Note: the PDK is modified. The flow below ran on IHP SG13G2 with a modified .lib file, in which the cells' delays, pin capacitances and power were randomly rescaled. The results are therefore not those of the original IHP SG13G2. The other PDK files (.lef, .gds, wire RC) are unchanged.

==> src/rtl/idli_sqi_mem_m.sv <==
// SQI (quad SPI) byte-addressed memory slave: 0x03 read / 0x02 write, 16-bit address,
// one dummy byte before read data; SCK is oversampled on the system clock.
module idli_sqi_mem_m #(
    parameter int ADDR_W = 8  // 5..16: address nibbles are shifted straight into addr
) (
    input  logic       i_mem_gck,
    input  logic       i_mem_rst,
    input  logic       i_mem_sck,
    input  logic       i_mem_cs,
    input  logic [3:0] i_mem_sio,
    output logic [3:0] o_mem_sio,
    output logic       o_mem_sio_oe
);

    typedef enum logic [2:0] {
        ST_INSTR,
        ST_ADDR,
        ST_DUMMY,
        ST_RDATA,
        ST_WDATA,
        ST_IGNORE
    } state_t;

    localparam int DEPTH = 1 << ADDR_W;

    state_t              state, state_d;
    logic [1:0]          cnt, cnt_d;
    logic                half, half_d;
    logic                sck_q;
    logic                is_read, is_read_d;
    logic [3:0]          instr_hi, instr_hi_d;
    logic [3:0]          held, held_d;
    logic [ADDR_W-1:0]   addr, addr_d;
    logic [3:0]          sio_q, sio_d;
    logic                oe_q, oe_d;
    logic                mem_we;
    logic                rise, fall;
    logic [7:0]          mem_byte;

    logic [7:0] mem [DEPTH];

    assign rise     = i_mem_sck & ~sck_q;
    assign fall     = ~i_mem_sck & sck_q;
    assign mem_byte = mem[addr];

    always_comb begin
        state_d    = state;
        cnt_d      = cnt;
        half_d     = half;
        is_read_d  = is_read;
        instr_hi_d = instr_hi;
        held_d     = held;
        addr_d     = addr;
        sio_d      = sio_q;
        oe_d       = oe_q;
        mem_we     = 1'b0;

        // Chip select high overrides any SCK event seen in the same cycle.
        if (i_mem_cs) begin
            state_d = ST_INSTR;
            cnt_d   = 2'd0;
            half_d  = 1'b0;
            oe_d    = 1'b0;
        end else begin
            case (state)
                ST_INSTR: begin
                    if (rise) begin
                        if (cnt == 2'd0) begin
                            instr_hi_d = i_mem_sio;
                            cnt_d      = 2'd1;
                        end else begin
                            cnt_d = 2'd0;
                            if ({instr_hi, i_mem_sio} == 8'h03) begin
                                state_d   = ST_ADDR;
                                is_read_d = 1'b1;
                            end else if ({instr_hi, i_mem_sio} == 8'h02) begin
                                state_d   = ST_ADDR;
                                is_read_d = 1'b0;
                            end else begin
                                state_d = ST_IGNORE;
                            end
                        end
                    end
                end
                ST_ADDR: begin
                    if (rise) begin
                        // Upper address nibbles shift out the top, so high bits alias.
                        addr_d = {addr[ADDR_W-5:0], i_mem_sio};
                        cnt_d  = cnt + 2'd1;
                        if (cnt == 2'd3) begin
                            half_d  = 1'b0;
                            state_d = is_read ? ST_DUMMY : ST_WDATA;
                        end
                    end
                end
                ST_DUMMY: begin
                    if (rise) begin
                        if (cnt == 2'd0) begin
                            cnt_d = 2'd1;
                        end else begin
                            cnt_d   = 2'd0;
                            state_d = ST_RDATA;
                        end
                    end
                end
                ST_RDATA: begin
                    if (fall) begin
                        sio_d = half ? mem_byte[3:0] : mem_byte[7:4];
                        oe_d  = 1'b1;
                    end
                    if (rise) begin
                        half_d = ~half;
                        if (half) addr_d = addr + ADDR_W'(1);
                    end
                end
                ST_WDATA: begin
                    if (rise) begin
                        half_d = ~half;
                        if (!half) begin
                            held_d = i_mem_sio;
                        end else begin
                            mem_we = 1'b1;
                            addr_d = addr + ADDR_W'(1);
                        end
                    end
                end
                default: ;  // ST_IGNORE waits for chip select to rise
            endcase
            if (state_d != ST_RDATA) oe_d = 1'b0;
        end
    end

    always_ff @(posedge i_mem_gck or posedge i_mem_rst) begin
        if (i_mem_rst) begin
            state    <= ST_INSTR;
            cnt      <= 2'd0;
            half     <= 1'b0;
            sck_q    <= 1'b0;
            is_read  <= 1'b0;
            instr_hi <= 4'd0;
            held     <= 4'd0;
            addr     <= '0;
            sio_q    <= 4'd0;
            oe_q     <= 1'b0;
        end else begin
            state    <= state_d;
            cnt      <= cnt_d;
            half     <= half_d;
            sck_q    <= i_mem_sck;
            is_read  <= is_read_d;
            instr_hi <= instr_hi_d;
            held     <= held_d;
            addr     <= addr_d;
            sio_q    <= sio_d;
            oe_q     <= oe_d;
        end
    end

    // Storage is deliberately left unreset.
    always_ff @(posedge i_mem_gck) begin
        if (mem_we) mem[addr] <= {held, i_mem_sio};
    end

    assign o_mem_sio    = sio_q;
    assign o_mem_sio_oe = oe_q;

endmodule

==> config.mk <==
export PLATFORM = ihp-sg13g2
export DESIGN_NAME = idli_sqi_mem_m
export DESIGN_NICKNAME = d
export VERILOG_FILES = /design/src/rtl/idli_sqi_mem_m.sv
export SDC_FILE = /design/constraint.sdc
export NUM_CORES = 2
export LEC_CHECK = 0
export ABC_CLOCK_PERIOD_IN_PS = 1200
export BUFFER_PORTS_ARGS = -buffer_cell sg13g2_buf_4
export CAP_MARGIN = 20
export CORE_UTILIZATION = 45
export CTS_CLUSTER_SIZE = 7
export DETAILED_ROUTE_END_ITERATION = 10
export LIB_FILES = /design/modified/sg13g2_stdcell_typ_1p20V_25C.lib
export PLACE_DENSITY = 0.64
export SLEW_MARGIN = 20
export SYNTH_ARGS = -nofsm -noshare
export SYNTH_HDL_FRONTEND = slang
export SYNTH_SLANG_ARGS = --single-unit
==> constraint.sdc <==
create_clock -name i_mem_gck -period 1.2 [get_ports i_mem_gck]
set_input_delay 0.18 -clock i_mem_gck [delete_from_list [all_inputs] [get_ports i_mem_gck]]
set_output_delay 0.18 -clock i_mem_gck [all_outputs]
set_load 0.05 [all_outputs]
==> ihp-sg13g2_excerpts/config.mk <==
# Some lines of ihp-sg13g2/config.mk
# A value set with ?= is a default, which the design's own settings replace.
export DONT_USE_CELLS += \
sg13g2_lgcp_1 \
sg13g2_sighold \
sg13g2_slgcp_1 \
sg13g2_dfrbp_2
export MIN_ROUTING_LAYER    ?= Metal2
export MAX_ROUTING_LAYER    ?= Metal5
==> ihp-sg13g2_excerpts/tech.lef <==
# Some lines of ihp-sg13g2/lef/sg13g2_tech.lef
LAYER Metal2
  TYPE ROUTING ;
  DIRECTION VERTICAL ;
  PITCH 0.48 ;
  WIDTH 0.20 ;
END Metal2
LAYER Metal3
  TYPE ROUTING ;
  DIRECTION HORIZONTAL ;
  PITCH 0.42 ;
  WIDTH 0.20 ;
END Metal3
LAYER Metal4
  TYPE ROUTING ;
  DIRECTION VERTICAL ;
  PITCH 0.48 ;
  WIDTH 0.20 ;
END Metal4
LAYER Metal5
  TYPE ROUTING ;
  DIRECTION HORIZONTAL ;
  PITCH 0.42 ;
  WIDTH 0.20 ;
END Metal5
# Some lines of ihp-sg13g2/lef/sg13g2_stdcell.lef
SITE CoreSite
  CLASS CORE ;
  SIZE 0.48 BY 3.78 ;
END CoreSite
==> ihp-sg13g2_excerpts/setRC.tcl <==
# Some lines of ihp-sg13g2/setRC.tcl
# Resistance in kohm and capacitance in pF, per um of wire. Final timing uses extracted values instead.
set_layer_rc -layer Metal2 -resistance 2.53519E-03 -capacitance 1.69121E-04
set_layer_rc -layer Metal3 -resistance 1.54329E-03 -capacitance 1.82832E-04
set_layer_rc -layer Metal4 -resistance 6.31424E-04 -capacitance 1.66454E-04
set_layer_rc -layer Metal5 -resistance 6.84051E-04 -capacitance 8.57431E-05
set_wire_rc -signal -resistance 2.07259E-03 -capacitance 1.73072E-04
set_wire_rc -clock -resistance 2.48603E-03 -capacitance 1.44812E-04
==> ihp-sg13g2_excerpts/modified/cells.lib <==
/* modified .lib: these are not the original PDK's values */
/* Excerpt of the modified library that the flow read. It holds, for a selection of cell families,
   the type with the most instances after synthesis. Some cells of the worst setup path after layout
   are included. Some of that path's arcs have their delay table, with only the index points near
   the path's slews and loads. Where several tables fit an arc's edges, the slowest sets its delay;
   tables that set no delay on this path are left out. The other tables are samples, cut to their
   first index points. Other cells, attributes and tables are omitted. */
/* /design/modified/sg13g2_stdcell_typ_1p20V_25C.lib (modified) */
library (sg13g2_stdcell_typ_1p20V_25C) {
  delay_model : table_lookup;
  capacitive_load_unit (1,pf);
  leakage_power_unit : "1pW";
  time_unit : "1ns";
  voltage_unit : "1V";
  nom_voltage : 1.2;
  power_lut_template (POWER_7x7ds1) {
    variable_1 : input_transition_time;
    variable_2 : total_output_net_capacitance;
  }
  lu_table_template (TIMING_DELAY_7x7ds1) {
    variable_1 : input_net_transition;
    variable_2 : total_output_net_capacitance;
  }
  power_lut_template (passive_POWER_7x1ds1) {
    variable_1 : input_transition_time;
  }
  cell (sg13g2_a22oi_1) {
    area : 10.8486;
    cell_leakage_power : 68.0439;
    pin (Y) {
      direction : "output";
      function : "!((A1*A2)+(B1*B2))";
      timing () {
        related_pin : "A1";
        timing_sense : negative_unate;
        timing_type : combinational;
        when : "(A2 * B1)";
        cell_fall (TIMING_DELAY_7x7ds1) {
          index_1 ("0.0186, 0.0966");
          index_2 ("0.001, 0.0234");
          values ( \
            "0.0226893, 0.0712317", \
            "0.038804, 0.0926716" \
          );
        }
      }
    }
    pin (A1) {
      direction : "input";
      capacitance : 0.002576;
      rise_capacitance : 0.00255687;
      fall_capacitance : 0.00259512;
    }
    pin (A2) {
      direction : "input";
      capacitance : 0.00256942;
      rise_capacitance : 0.00261206;
      fall_capacitance : 0.00252679;
    }
    pin (B1) {
      direction : "input";
      capacitance : 0.00252143;
      rise_capacitance : 0.00263529;
      fall_capacitance : 0.00240758;
    }
    pin (B2) {
      direction : "input";
      capacitance : 0.00250277;
      rise_capacitance : 0.0025554;
      fall_capacitance : 0.00245016;
    }
  }
  cell (sg13g2_and2_1) {
    area : 9.072;
    cell_leakage_power : 136.234;
    pin (X) {
      direction : "output";
      function : "(A*B)";
      timing () {
        related_pin : "A";
        timing_sense : positive_unate;
        timing_type : combinational;
        cell_rise (TIMING_DELAY_7x7ds1) {
          index_1 ("0.0186, 0.0966, 0.174");
          index_2 ("0.001, 0.0234");
          values ( \
            "0.0457453, 0.0932066", \
            "0.0679562, 0.116089", \
            "0.0825316, 0.131235" \
          );
        }
      }
    }
    pin (A) {
      direction : "input";
      capacitance : 0.00231373;
      rise_capacitance : 0.00231538;
      fall_capacitance : 0.00231207;
    }
    pin (B) {
      direction : "input";
      capacitance : 0.00230787;
      rise_capacitance : 0.00235644;
      fall_capacitance : 0.00225929;
    }
  }
  cell (sg13g2_buf_1) {
    area : 7.2576;
    cell_leakage_power : 62.8807;
    pin (X) {
      direction : "output";
      function : "A";
      internal_power () {
        related_pin : "A";
        rise_power (POWER_7x7ds1) {
          index_1 ("0.0186, 0.0966, 0.174");
          index_2 ("0.001, 0.0234, 0.039");
          values ( \
            "0.00862877, 0.00924787, 0.00923197", \
            "0.00821901, 0.00872646, 0.00884242", \
            "0.00827637, 0.00864863, 0.00866165" \
          );
        }
      }
    }
    pin (A) {
      direction : "input";
      capacitance : 0.00219549;
      rise_capacitance : 0.00222395;
      fall_capacitance : 0.00216703;
    }
  }
  cell (sg13g2_buf_8) {
    area : 23.5872;
    pin (X) {
      direction : "output";
      function : "A";
      timing () {
        related_pin : "A";
        timing_sense : positive_unate;
        timing_type : combinational;
        cell_rise (TIMING_DELAY_7x7ds1) {
          index_1 ("0.0186, 0.0966");
          index_2 ("0.001, 0.1872, 0.312");
          values ( \
            "0.0290526, 0.0669297, 0.0897406", \
            "0.0487128, 0.0872014, 0.109935" \
          );
        }
      }
    }
    pin (A) {
      direction : "input";
      capacitance : 0.00830881;
      rise_capacitance : 0.00844758;
      fall_capacitance : 0.00817004;
    }
  }
  cell (sg13g2_dfrbpq_1) {
    area : 48.9888;
    cell_leakage_power : 439.044;
    pin (Q) {
      direction : "output";
      function : "IQ";
    }
    pin (CLK) {
      direction : "input";
      capacitance : 0.00268659;
      rise_capacitance : 0.00288027;
      fall_capacitance : 0.00246063;
      internal_power () {
        rise_power (passive_POWER_7x1ds1) {
          index_1 ("0.0186, 0.0966");
          values ( \
            "0.0130352, 0.0125794" \
          );
        }
      }
    }
    pin (D) {
      direction : "input";
      capacitance : 0.00137703;
      rise_capacitance : 0.00136724;
      fall_capacitance : 0.00138683;
    }
    pin (RESET_B) {
      direction : "input";
      capacitance : 0.00493406;
      rise_capacitance : 0.00494369;
      fall_capacitance : 0.00492603;
    }
    ff (IQ,IQN) {
      clear : "RESET_B'";
      clocked_on : "CLK";
      next_state : "D";
    }
  }
  cell (sg13g2_dfrbpq_2) {
    area : 50.8032;
    pin (Q) {
      direction : "output";
      function : "IQ";
      timing () {
        related_pin : "CLK";
        timing_sense : non_unate;
        timing_type : rising_edge;
        cell_rise (TIMING_DELAY_7x7ds1) {
          index_1 ("0.0186, 0.0966, 0.174");
          index_2 ("0.001, 0.0468");
          values ( \
            "0.139008, 0.198573", \
            "0.170173, 0.229732", \
            "0.191493, 0.251038" \
          );
        }
      }
    }
    pin (CLK) {
      direction : "input";
      capacitance : 0.00269569;
      rise_capacitance : 0.0028897;
      fall_capacitance : 0.00246934;
    }
    pin (D) {
      direction : "input";
      capacitance : 0.00138058;
      rise_capacitance : 0.00137093;
      fall_capacitance : 0.00139024;
    }
    pin (RESET_B) {
      direction : "input";
      capacitance : 0.0049768;
      rise_capacitance : 0.00498685;
      fall_capacitance : 0.00496843;
    }
    ff (IQ,IQN) {
      clear : "RESET_B'";
      clocked_on : "CLK";
      next_state : "D";
    }
  }
  cell (sg13g2_inv_1) {
    area : 5.4432;
    cell_leakage_power : 51.0326;
    pin (Y) {
      direction : "output";
      function : "!(A)";
      timing () {
        related_pin : "A";
        timing_sense : negative_unate;
        timing_type : combinational;
        cell_rise (TIMING_DELAY_7x7ds1) {
          index_1 ("0.0186, 0.0966, 0.174");
          index_2 ("0.001, 0.0234, 0.039");
          values ( \
            "0.0123388, 0.0509381, 0.0768822", \
            "0.0239, 0.0764274, 0.103405", \
            "0.0296756, 0.096618, 0.126742" \
          );
        }
      }
    }
    pin (A) {
      direction : "input";
      capacitance : 0.00220794;
      rise_capacitance : 0.00224778;
      fall_capacitance : 0.0021681;
    }
  }
  cell (sg13g2_mux2_1) {
    area : 18.144;
    cell_leakage_power : 115.779;
    pin (X) {
      direction : "output";
      function : "(!S*A0)+(S*A1)";
      internal_power () {
        related_pin : "S";
        rise_power (POWER_7x7ds1) {
          index_1 ("0.0186, 0.0966, 0.174");
          index_2 ("0.001, 0.0234");
          values ( \
            "0.0120721, 0.0125783", \
            "0.0119506, 0.0124312", \
            "0.0119091, 0.0122955" \
          );
        }
      }
    }
    pin (A0) {
      direction : "input";
      capacitance : 0.00214102;
      rise_capacitance : 0.00217372;
      fall_capacitance : 0.00210832;
    }
    pin (A1) {
      direction : "input";
      capacitance : 0.00222115;
      rise_capacitance : 0.00225371;
      fall_capacitance : 0.00218859;
    }
    pin (S) {
      direction : "input";
      capacitance : 0.00388874;
      rise_capacitance : 0.00392437;
      fall_capacitance : 0.0038531;
    }
  }
  cell (sg13g2_mux4_1) {
    area : 38.1024;
    pin (X) {
      direction : "output";
      function : "(A0*(!S0*!S1))+(A1*(S0*!S1))+(A2*(!S0*S1))+(A3*(S0*S1))";
      timing () {
        related_pin : "S0";
        timing_sense : negative_unate;
        timing_type : combinational;
        when : "(A2 * !A3 * S1)";
        cell_fall (TIMING_DELAY_7x7ds1) {
          index_1 ("0.0966, 0.174, 0.3294");
          index_2 ("0.001, 0.0234");
          values ( \
            "0.138313, 0.185986", \
            "0.153214, 0.200836", \
            "0.17514, 0.222649" \
          );
        }
      }
    }
    pin (A0) {
      direction : "input";
      capacitance : 0.00214245;
      rise_capacitance : 0.00217593;
      fall_capacitance : 0.00210897;
    }
    pin (A1) {
      direction : "input";
      capacitance : 0.002125;
      rise_capacitance : 0.00215642;
      fall_capacitance : 0.00209358;
    }
    pin (A2) {
      direction : "input";
      capacitance : 0.00214141;
      rise_capacitance : 0.00217356;
      fall_capacitance : 0.00210926;
    }
    pin (A3) {
      direction : "input";
      capacitance : 0.00218896;
      rise_capacitance : 0.00222021;
      fall_capacitance : 0.00215771;
    }
    pin (S0) {
      direction : "input";
      capacitance : 0.00635156;
      rise_capacitance : 0.00756961;
      fall_capacitance : 0.00513351;
    }
    pin (S1) {
      direction : "input";
      capacitance : 0.0038639;
      rise_capacitance : 0.00390644;
      fall_capacitance : 0.00382136;
    }
  }
  cell (sg13g2_nand2_1) {
    area : 7.2576;
    cell_leakage_power : 45.4975;
    pin (Y) {
      direction : "output";
      function : "!(A*B)";
      timing () {
        related_pin : "A";
        timing_sense : negative_unate;
        timing_type : combinational;
        cell_rise (TIMING_DELAY_7x7ds1) {
          index_1 ("0.0186, 0.0966");
          index_2 ("0.001, 0.0234");
          values ( \
            "0.0156754, 0.0599336", \
            "0.0301569, 0.089364" \
          );
        }
      }
    }
    pin (A) {
      direction : "input";
      capacitance : 0.00300137;
      rise_capacitance : 0.00304475;
      fall_capacitance : 0.00295799;
    }
    pin (B) {
      direction : "input";
      capacitance : 0.00309724;
      rise_capacitance : 0.00321987;
      fall_capacitance : 0.00297461;
    }
  }
  cell (sg13g2_nor2_1) {
    area : 7.2576;
    cell_leakage_power : 59.7049;
    pin (Y) {
      direction : "output";
      function : "!(A+B)";
    }
    pin (A) {
      direction : "input";
      capacitance : 0.00240214;
      rise_capacitance : 0.00237962;
      fall_capacitance : 0.00242465;
    }
    pin (B) {
      direction : "input";
      capacitance : 0.00230606;
      rise_capacitance : 0.00236429;
      fall_capacitance : 0.00224782;
    }
  }
  cell (sg13g2_nor4_1) {
    area : 10.8864;
    pin (Y) {
      direction : "output";
      function : "!(A+B+C+D)";
      timing () {
        related_pin : "C";
        timing_sense : negative_unate;
        timing_type : combinational;
        cell_fall (TIMING_DELAY_7x7ds1) {
          index_1 ("0.0186, 0.0966");
          index_2 ("0.001, 0.0234, 0.039");
          values ( \
            "0.0236575, 0.0652581, 0.0934408", \
            "0.0479395, 0.103548, 0.133627" \
          );
        }
      }
    }
    pin (A) {
      direction : "input";
      capacitance : 0.00235953;
      rise_capacitance : 0.0023324;
      fall_capacitance : 0.00238666;
    }
    pin (B) {
      direction : "input";
      capacitance : 0.00237237;
      rise_capacitance : 0.00236516;
      fall_capacitance : 0.00237957;
    }
    pin (C) {
      direction : "input";
      capacitance : 0.00234814;
      rise_capacitance : 0.00235907;
      fall_capacitance : 0.0023372;
    }
    pin (D) {
      direction : "input";
      capacitance : 0.00223775;
      rise_capacitance : 0.00231032;
      fall_capacitance : 0.00216518;
    }
  }
  cell (sg13g2_o21ai_1) {
    area : 9.072;
    cell_leakage_power : 93.7136;
    pin (Y) {
      direction : "output";
      function : "!((A1+A2)*B1)";
      timing () {
        related_pin : "A1";
        timing_sense : negative_unate;
        timing_type : combinational;
        cell_rise (TIMING_DELAY_7x7ds1) {
          index_1 ("0.0186, 0.0966, 0.174");
          index_2 ("0.001, 0.0234");
          values ( \
            "0.0380997, 0.127467", \
            "0.0543485, 0.145938", \
            "0.0649139, 0.161746" \
          );
        }
      }
    }
    pin (A1) {
      direction : "input";
      capacitance : 0.00300068;
      rise_capacitance : 0.00308312;
      fall_capacitance : 0.00291824;
    }
    pin (A2) {
      direction : "input";
      capacitance : 0.00297313;
      rise_capacitance : 0.00313951;
      fall_capacitance : 0.00280676;
    }
    pin (B1) {
      direction : "input";
      capacitance : 0.00285657;
      rise_capacitance : 0.00293666;
      fall_capacitance : 0.00277648;
    }
  }
  cell (sg13g2_or2_1) {
    area : 9.072;
    cell_leakage_power : 62.0433;
    pin (X) {
      direction : "output";
      function : "(A+B)";
      timing () {
        related_pin : "A";
        timing_sense : positive_unate;
        timing_type : combinational;
        cell_rise (TIMING_DELAY_7x7ds1) {
          index_1 ("0.0186, 0.0966, 0.174");
          index_2 ("0.001, 0.0234, 0.039");
          values ( \
            "0.0360747, 0.0782982, 0.106095", \
            "0.0598595, 0.102418, 0.130249", \
            "0.0751981, 0.118313, 0.146118" \
          );
        }
      }
    }
    pin (A) {
      direction : "input";
      capacitance : 0.00195031;
      rise_capacitance : 0.00194285;
      fall_capacitance : 0.00195777;
    }
    pin (B) {
      direction : "input";
      capacitance : 0.00181472;
      rise_capacitance : 0.00185568;
      fall_capacitance : 0.00177376;
    }
  }
  cell (sg13g2_tiehi) {
    area : 7.2576;
    cell_leakage_power : 36.5816;
    pin (L_HI) {
      direction : "output";
      function : "1";
    }
  }
}
The following results are with the modified .lib, not the original.
== After elaboration in Yosys (flattened, before gate mapping) ==
Memory sizes are Yosys's and may differ from the RTL's.
Cells that the tools add are included.
Storage, ports and cells
  memories: 1
  word-level logic and storage cells: 92
  register bits after elaboration: 29
  bits in writable memories: 2048
  input port bits: 8
Operators by class
  mux-type cells: 39
  reductions and logical operators: 18
  equality and inequality tests: 15
  bitwise operators: 7
  $add $sub $neg: 2
Memory list
  mem: depth 256, width 8, read ports 1, clocked after Yosys merged registers in 0, write ports 1, line 40  | logic [7:0] mem [DEPTH];
Operator list (number)
  $mux W3: 11
  $mux W8: 3
  $mux W1: 17
  $eq A8 B2 Y1 const B: 2
  $pmux W8 S2: 1
  $reduce_and A4 Y1: 3
  $reduce_bool A3 Y1: 4
  $reduce_and A5 Y1: 2
  $pmux W3 S3: 1
  $add A8 B1 Y8 const B: 1
  $eq A3 B2 Y1 const B: 2
  $mux W2: 3
  $ne A3 B1 Y1 const B: 2
  $ne A3 B3 Y1 const B: 2
  $reduce_and A3 Y1: 2
  $not A1 Y1: 5
  $mux W4: 1
  $ne A2 B1 Y1 const B: 2
  $pmux W2 S2: 1
  $reduce_bool A2 Y1: 2
  $reduce_or A2 Y1: 2
  $eq A3 B1 Y1 const B: 1
  $eq A3 B3 Y1 const B: 1
  $logic_not A3 Y1: 1
  8 further kinds: 9

== Logic depth before layout (Yosys ltp) ==
  depth in word-level cells: 10
  mapped depth: 12
  depth with buffers taken out: 7

== Worst setup path before layout ==
No wires, ideal clock.
  path type: register -> register
  start: register addr[0]
  end: register sio_q[2], in the netlist o_mem_sio[2]
  arrival time: 845 ps
  period minus slack after synthesis: 942 ps
  path slack: 258 ps
  stages on the path, launching flop included: 10
  buffers on the path: 4
  data required time: 1104 ps
  library setup time: 96 ps
  path through: dfrbpq_1 buf_4 buf_4 buf_2 buf_2 mux4_1 mux4_1 a221oi_1 and4_1 a21oi_1
Between the ends
  longest elaborated chain between the ends: 2
RTL lines
  start, declared: line 33  | logic [ADDR_W-1:0] addr, addr_d;
  start signal, assigned: line 153  | addr <= addr_d;
  $mem_v2 Z256 W8
  $mux W4: line 108  | sio_d = half ? mem_byte[3:0] : mem_byte[7:4];
  end signal, assigned: line 154  | sio_q <= sio_d;
  end, declared: line 34  | logic [3:0] sio_q, sio_d;
Every way passes these cells.
A chain may end at the register's enable or synchronous reset.

== Worst setup path after layout ==
  start: register addr[1]
  end: register sio_q[1], in the netlist o_mem_sio[1]
Same word-level chain as after synthesis.

== The excerpt's cells in the synthesized netlist ==
Instances and area
  mux2_1: number 2129, area 38628.6 um^2
  dfrbpq_1: number 2077, area 101749.7 um^2
  mux4_1: number 585, area 22289.9 um^2
  buf_1: number 305, area 2213.6 um^2
  nand2_1: number 273, area 1981.3 um^2
  a22oi_1: number 68, area 737.7 um^2
  nor2_1: number 58, area 420.9 um^2
  o21ai_1: number 40, area 362.9 um^2
  buf_8: number 26, area 613.3 um^2
  inv_1: number 15, area 81.6 um^2
  nor4_1: number 12, area 130.6 um^2
  and2_1: number 12, area 108.9 um^2
  or2_1: number 7, area 63.5 um^2
  tiehi: number 1, area 7.3 um^2
  types not in the excerpt (18): number 703, area 8230.1 um^2
  total: number 6311, area 177619.9 um^2

== Cell delays on the worst setup path of the routed design ==
Loads are pin plus wire capacitance. Wire resistance can move a delay away from a plain table lookup.
Launch
  path type: register -> register
  clock arrival at the launching flip-flop: 0.2167 ns
Arc by arc
  dfrbpq_2: arc CLK->Q, edges rise->rise, input wire delay 0.0000 ns, slew at the input 0.0117 ns, fanout 2, load 0.0188 pF, arc delay 0.1593 ns, arrival at the output 0.3760 ns
  buf_8: arc A->X, edges rise->rise, input wire delay 0.0001 ns, slew at the input 0.0420 ns, fanout 7, load 0.1123 pF, arc delay 0.0557 ns, arrival at the output 0.4318 ns
  buf_8: arc A->X, edges rise->rise, input wire delay 0.0041 ns, slew at the input 0.0365 ns, fanout 8, load 0.0736 pF, arc delay 0.0460 ns, arrival at the output 0.4820 ns
  buf_1: arc A->X, edges rise->rise, input wire delay 0.0051 ns, slew at the input 0.0273 ns, fanout 7, load 0.0650 pF, arc delay 0.1215 ns, arrival at the output 0.6085 ns
  mux4_1: arc S0->X, edges rise->fall, input wire delay 0.0011 ns, slew at the input 0.1396 ns, fanout 1, load 0.0153 pF, arc delay 0.1768 ns, arrival at the output 0.7865 ns
  nor3_1: arc C->Y, edges fall->rise, input wire delay 0.0003 ns, slew at the input 0.0457 ns, fanout 1, load 0.0224 pF, arc delay 0.2077 ns, arrival at the output 0.9945 ns
  o21ai_1: arc A1->Y, edges rise->fall, input wire delay 0.0007 ns, slew at the input 0.2481 ns, fanout 1, load 0.0076 pF, arc delay 0.0787 ns, arrival at the output 1.0740 ns
  o21ai_1: arc B1->Y, edges fall->rise, input wire delay 0.0001 ns, slew at the input 0.0495 ns, fanout 1, load 0.0039 pF, arc delay 0.0266 ns, arrival at the output 1.1006 ns
  nor4_1: arc C->Y, edges rise->fall, input wire delay 0.0000 ns, slew at the input 0.0454 ns, fanout 1, load 0.0048 pF, arc delay 0.0398 ns, arrival at the output 1.1404 ns
  o21ai_1: arc A1->Y, edges fall->rise, input wire delay 0.0000 ns, slew at the input 0.0303 ns, fanout 1, load 0.0141 pF, arc delay 0.0928 ns, arrival at the output 1.2333 ns
  a22oi_1: arc A1->Y, edges rise->fall, input wire delay 0.0002 ns, slew at the input 0.0956 ns, fanout 1, load 0.0026 pF, arc delay 0.0425 ns, arrival at the output 1.2760 ns
End of the path
  arrival time: 1.2761 ns
  data required time: 1.3191 ns
  path slack: 0.0430 ns

The following results are with the modified .lib, not the original.
==> impl_metrics.tcl <==
set metrics [dict create \
    status "finished, final reports clean" \
    clockRootBuffer "buf_16" \
    yosysTopAreaCellShare_pct 57.3 \
    cp_max_fo 8 \
    cts.htree.levels 6 \
    worst-r2r-setup-slack_ns 0.04 \
    syn_avg_cell_area_um2 28.1 \
    setup_viol 0 \
    synth_flop_cell "dfrbpq_1" \
    start_util_pct 45.4 \
    gp_congestion 0.521 \
    num_rows 165 \
    numCtsBuffers 370 \
    worst_ep_required_time_ns 1.32 \
    yosysSeqAreaShare_pct 57.3 \
    drcViolationCount 0 \
    nFillCells 19064 \
    fmax_mhz 864 \
    path_clk_slew_ns 0.01 \
    drv_fanout 0 \
    arrival_ns 1.28 \
    clock_sinks 2077 \
    finalCritPeriodShare_pct 96.4 \
    holdWs_ns 0.167 \
    cp_cell_sequence "buf_8, buf_8, buf_1, mux4_1, nor3_1, o21ai_1, o21ai_1, nor4_1, o21ai_1, a22oi_1" \
    report.final.slew_viol_count 0 \
    num_tap_cells 0 \
    yosys.cell_types.count 32 \
    yosysMostFrequentCell "mux2_1" \
    diodes 0 \
    num_vias 57656 \
    finalClockSkew_ns 0.0149 \
    wl_metal2_um 194000 \
    nets 9249 \
    antenna_left 0 \
    dpl-instance-area_um2 199000 \
    ir_worst_vdd_uv 34800 \
    synth_top_area_cell "dfrbpq_1" \
    wl_metal3_um 179000 \
    power_density_nw_per_um2 1010 \
    grt_remaining_overflow 0 \
    metal3_usage_pct 18.7 \
    wl_per_cell_um 41.5 \
    synth_cells 6311 \
    dpl.hpwl_um 288000 \
    die_area_um2 440000 \
    port_buffers 12 \
    antenna_found_initial 6 \
    first_pass_iters 5 \
    dr_wl_metal4_um 9960 \
    crit_type "register to register" \
    p_leak_nw 7990 \
    final_hold_viol_count 0 \
    drt_iter0_markers 3102 \
    grt_max_degree 9 \
    tritoncts "done" \
    critPathBufInv 3 \
    clock_latency_ns 0.22 \
    drive_gt1_share_pct 12.6 \
    design_area_um2 217000 \
    pin_count 13 \
    ys_ff_latch 2077 \
    syn_to_final_growth_pct 22.0 \
    synth_area_um2 178000 \
    core-area_um2 392000 \
    fin_crit_ns 1.16 \
    metal4_usage_pct 0.329 \
    cp_slowest_cell "nor3_1" \
    yosysWarnings 1 \
    slowest_delay_ns 0.21 \
    grt_pass1_wl_um 547000 \
    vias_per_cell 6.22 \
    startpoint_type "register" \
    hp-class "input port to register" \
    crit_path_end_kind "register" \
    clock_path_buffers 4 \
    wl_um 385000 \
    grt_util_all_layers_pct 10.9 \
    power_mw 219 \
    worst_slew_margin_rel_pct 86.2 \
    worstMarginPinSlew_ns 0.347 \
    top_usage_layer "Metal2" \
    crit_family "simple AND/OR/NAND/NOR gates" \
    synth_area_leaders "dfrbpq_1 (57%), mux2_1 (22%), mux4_1 (13%), buf_4 (2.1%), buf_1 (1.2%)" \
    metal2_usage_pct 25.1 \
    grt_pass1_vias 63146 \
    cap_viol_max_count 0 \
    yosys-top-cells-count "mux2_1 (2,129), dfrbpq_1 (2,077), mux4_1 (585)" \
    die_h_um 663 \
    crit_top_cell "o21ai_1" \
    die_x_um 663 \
]
what timing repair did:
item,in CTS,in global routing
endpoints found under the setup margin,6,177
hold endpoints to repair,7,0
gates resized for setup,7,28
setup buffers,0,8
hold buffers,3,0
gates cloned,0,0
pin swaps,2,7
flip-flops by register name (all words and copies together), names as in the netlist:
| signal | cells |
|---|---|
| is_read | 1 |
| sck_q | 1 |
| half | 1 |
| instr_hi | 4 |
| mem | 2048 |
| cnt | 2 |
| held | 4 |
| o_mem_sio_oe | 1 |
| addr | 8 |
| o_mem_sio | 4 |
| state | 3 |
metal layers:
| layer | vias up | share of wire (%) |
|---|---|---|
| Metal5 | - | 0.32 |
| Metal4 | 55 | 2.6 |
| Metal3 | 1002 | 47 |
| Metal2 | 27311 | 50 |
| Metal1 | 29288 | - |
metrics by stage:
| step | TNS [ns] | instances | util, % | setup WS, ns |
|---|---|---|---|---|
| detailed placement | -0.0392 | 8859 | 50.7 | -0.0324 |
| CTS | 0 | 9257 | 55.3 | 0.00551 |
| global route | -0.00118 | 9264 | 55.4 | -0.00118 |
| floorplan | 0 | 8358 | - | 0.258 |
| global placement | -0.144 | 8859 | 50.7 | -0.0661 |
| finish | 0 | 9264 | 55.4 | 0.0431 |
worst paths after layout:
path                              startpoint           end  cells after the start
worst min-delay path            i_mem_sio[1]   mem[218][1]                      3
min in group asynchronous          i_mem_rst       addr[1]                      2
worst max register to register       addr[1]  o_mem_sio[1]                     10
worst min register to register    mem[76][0]    mem[76][0]                      1
worst max-delay path                 addr[1]  o_mem_sio[1]                     10
max in group asynchronous          i_mem_rst  o_mem_sio[2]                      3
tightest hold or removal path: stages:
cell and delay (ns):
buf_4 0.05, buf_1 0.05, mux2_1 0.06
where the power goes:
part           switching [mW]  internal (mW)  total (mW)
sequential             0.0612            111         111
combinational            4.36           8.45        12.8
clock                    22.3           72.2        94.5
total                    26.7            192         219
placed cells by master (no fill, tap or decap), types with 14 or more instances in the layout:
cell type,count
mux4_1,585
nand4_1,17
buf_4,269
a21oi_1,34
o21ai_1,40
buf_16,397
mux2_1,2128
buf_2,250
nor3_1,22
nand2_2,43
dfrbpq_1,2075
nand2_1,270
buf_1,607
a22oi_1,68
nor2_1,55
a221oi_1,16
nand2b_1,21
inv_1,14
tiehi,2048
buf_8,173
nand3_1,40
logic make-up (layout without fill, tap and decap cells):
family	after synthesis	in the layout	share of synthesized area [%]
and+or+nand+nor	548	548	2.62
other	1	2048	0.00409
muxes	2714	2714	34.3
buffers and inverters	808	1714	4.83
AOI/OAI and AO/OA	163	163	0.958
DFF	2077	2077	57.3
final cells by class:
type	instances	area [um2]	share of cell area, %
Sequential cell	2077	102000	46.9
Multi-Input combinational cell	3425	67400	31.1
Clock buffer	395	17800	8.23
Timing Repair Buffer	1304	14900	6.86
Tie cell	2048	14900	6.86
Inverter	15	83.5	0.0385
Note: power is estimated with default switching activity, not from simulation.
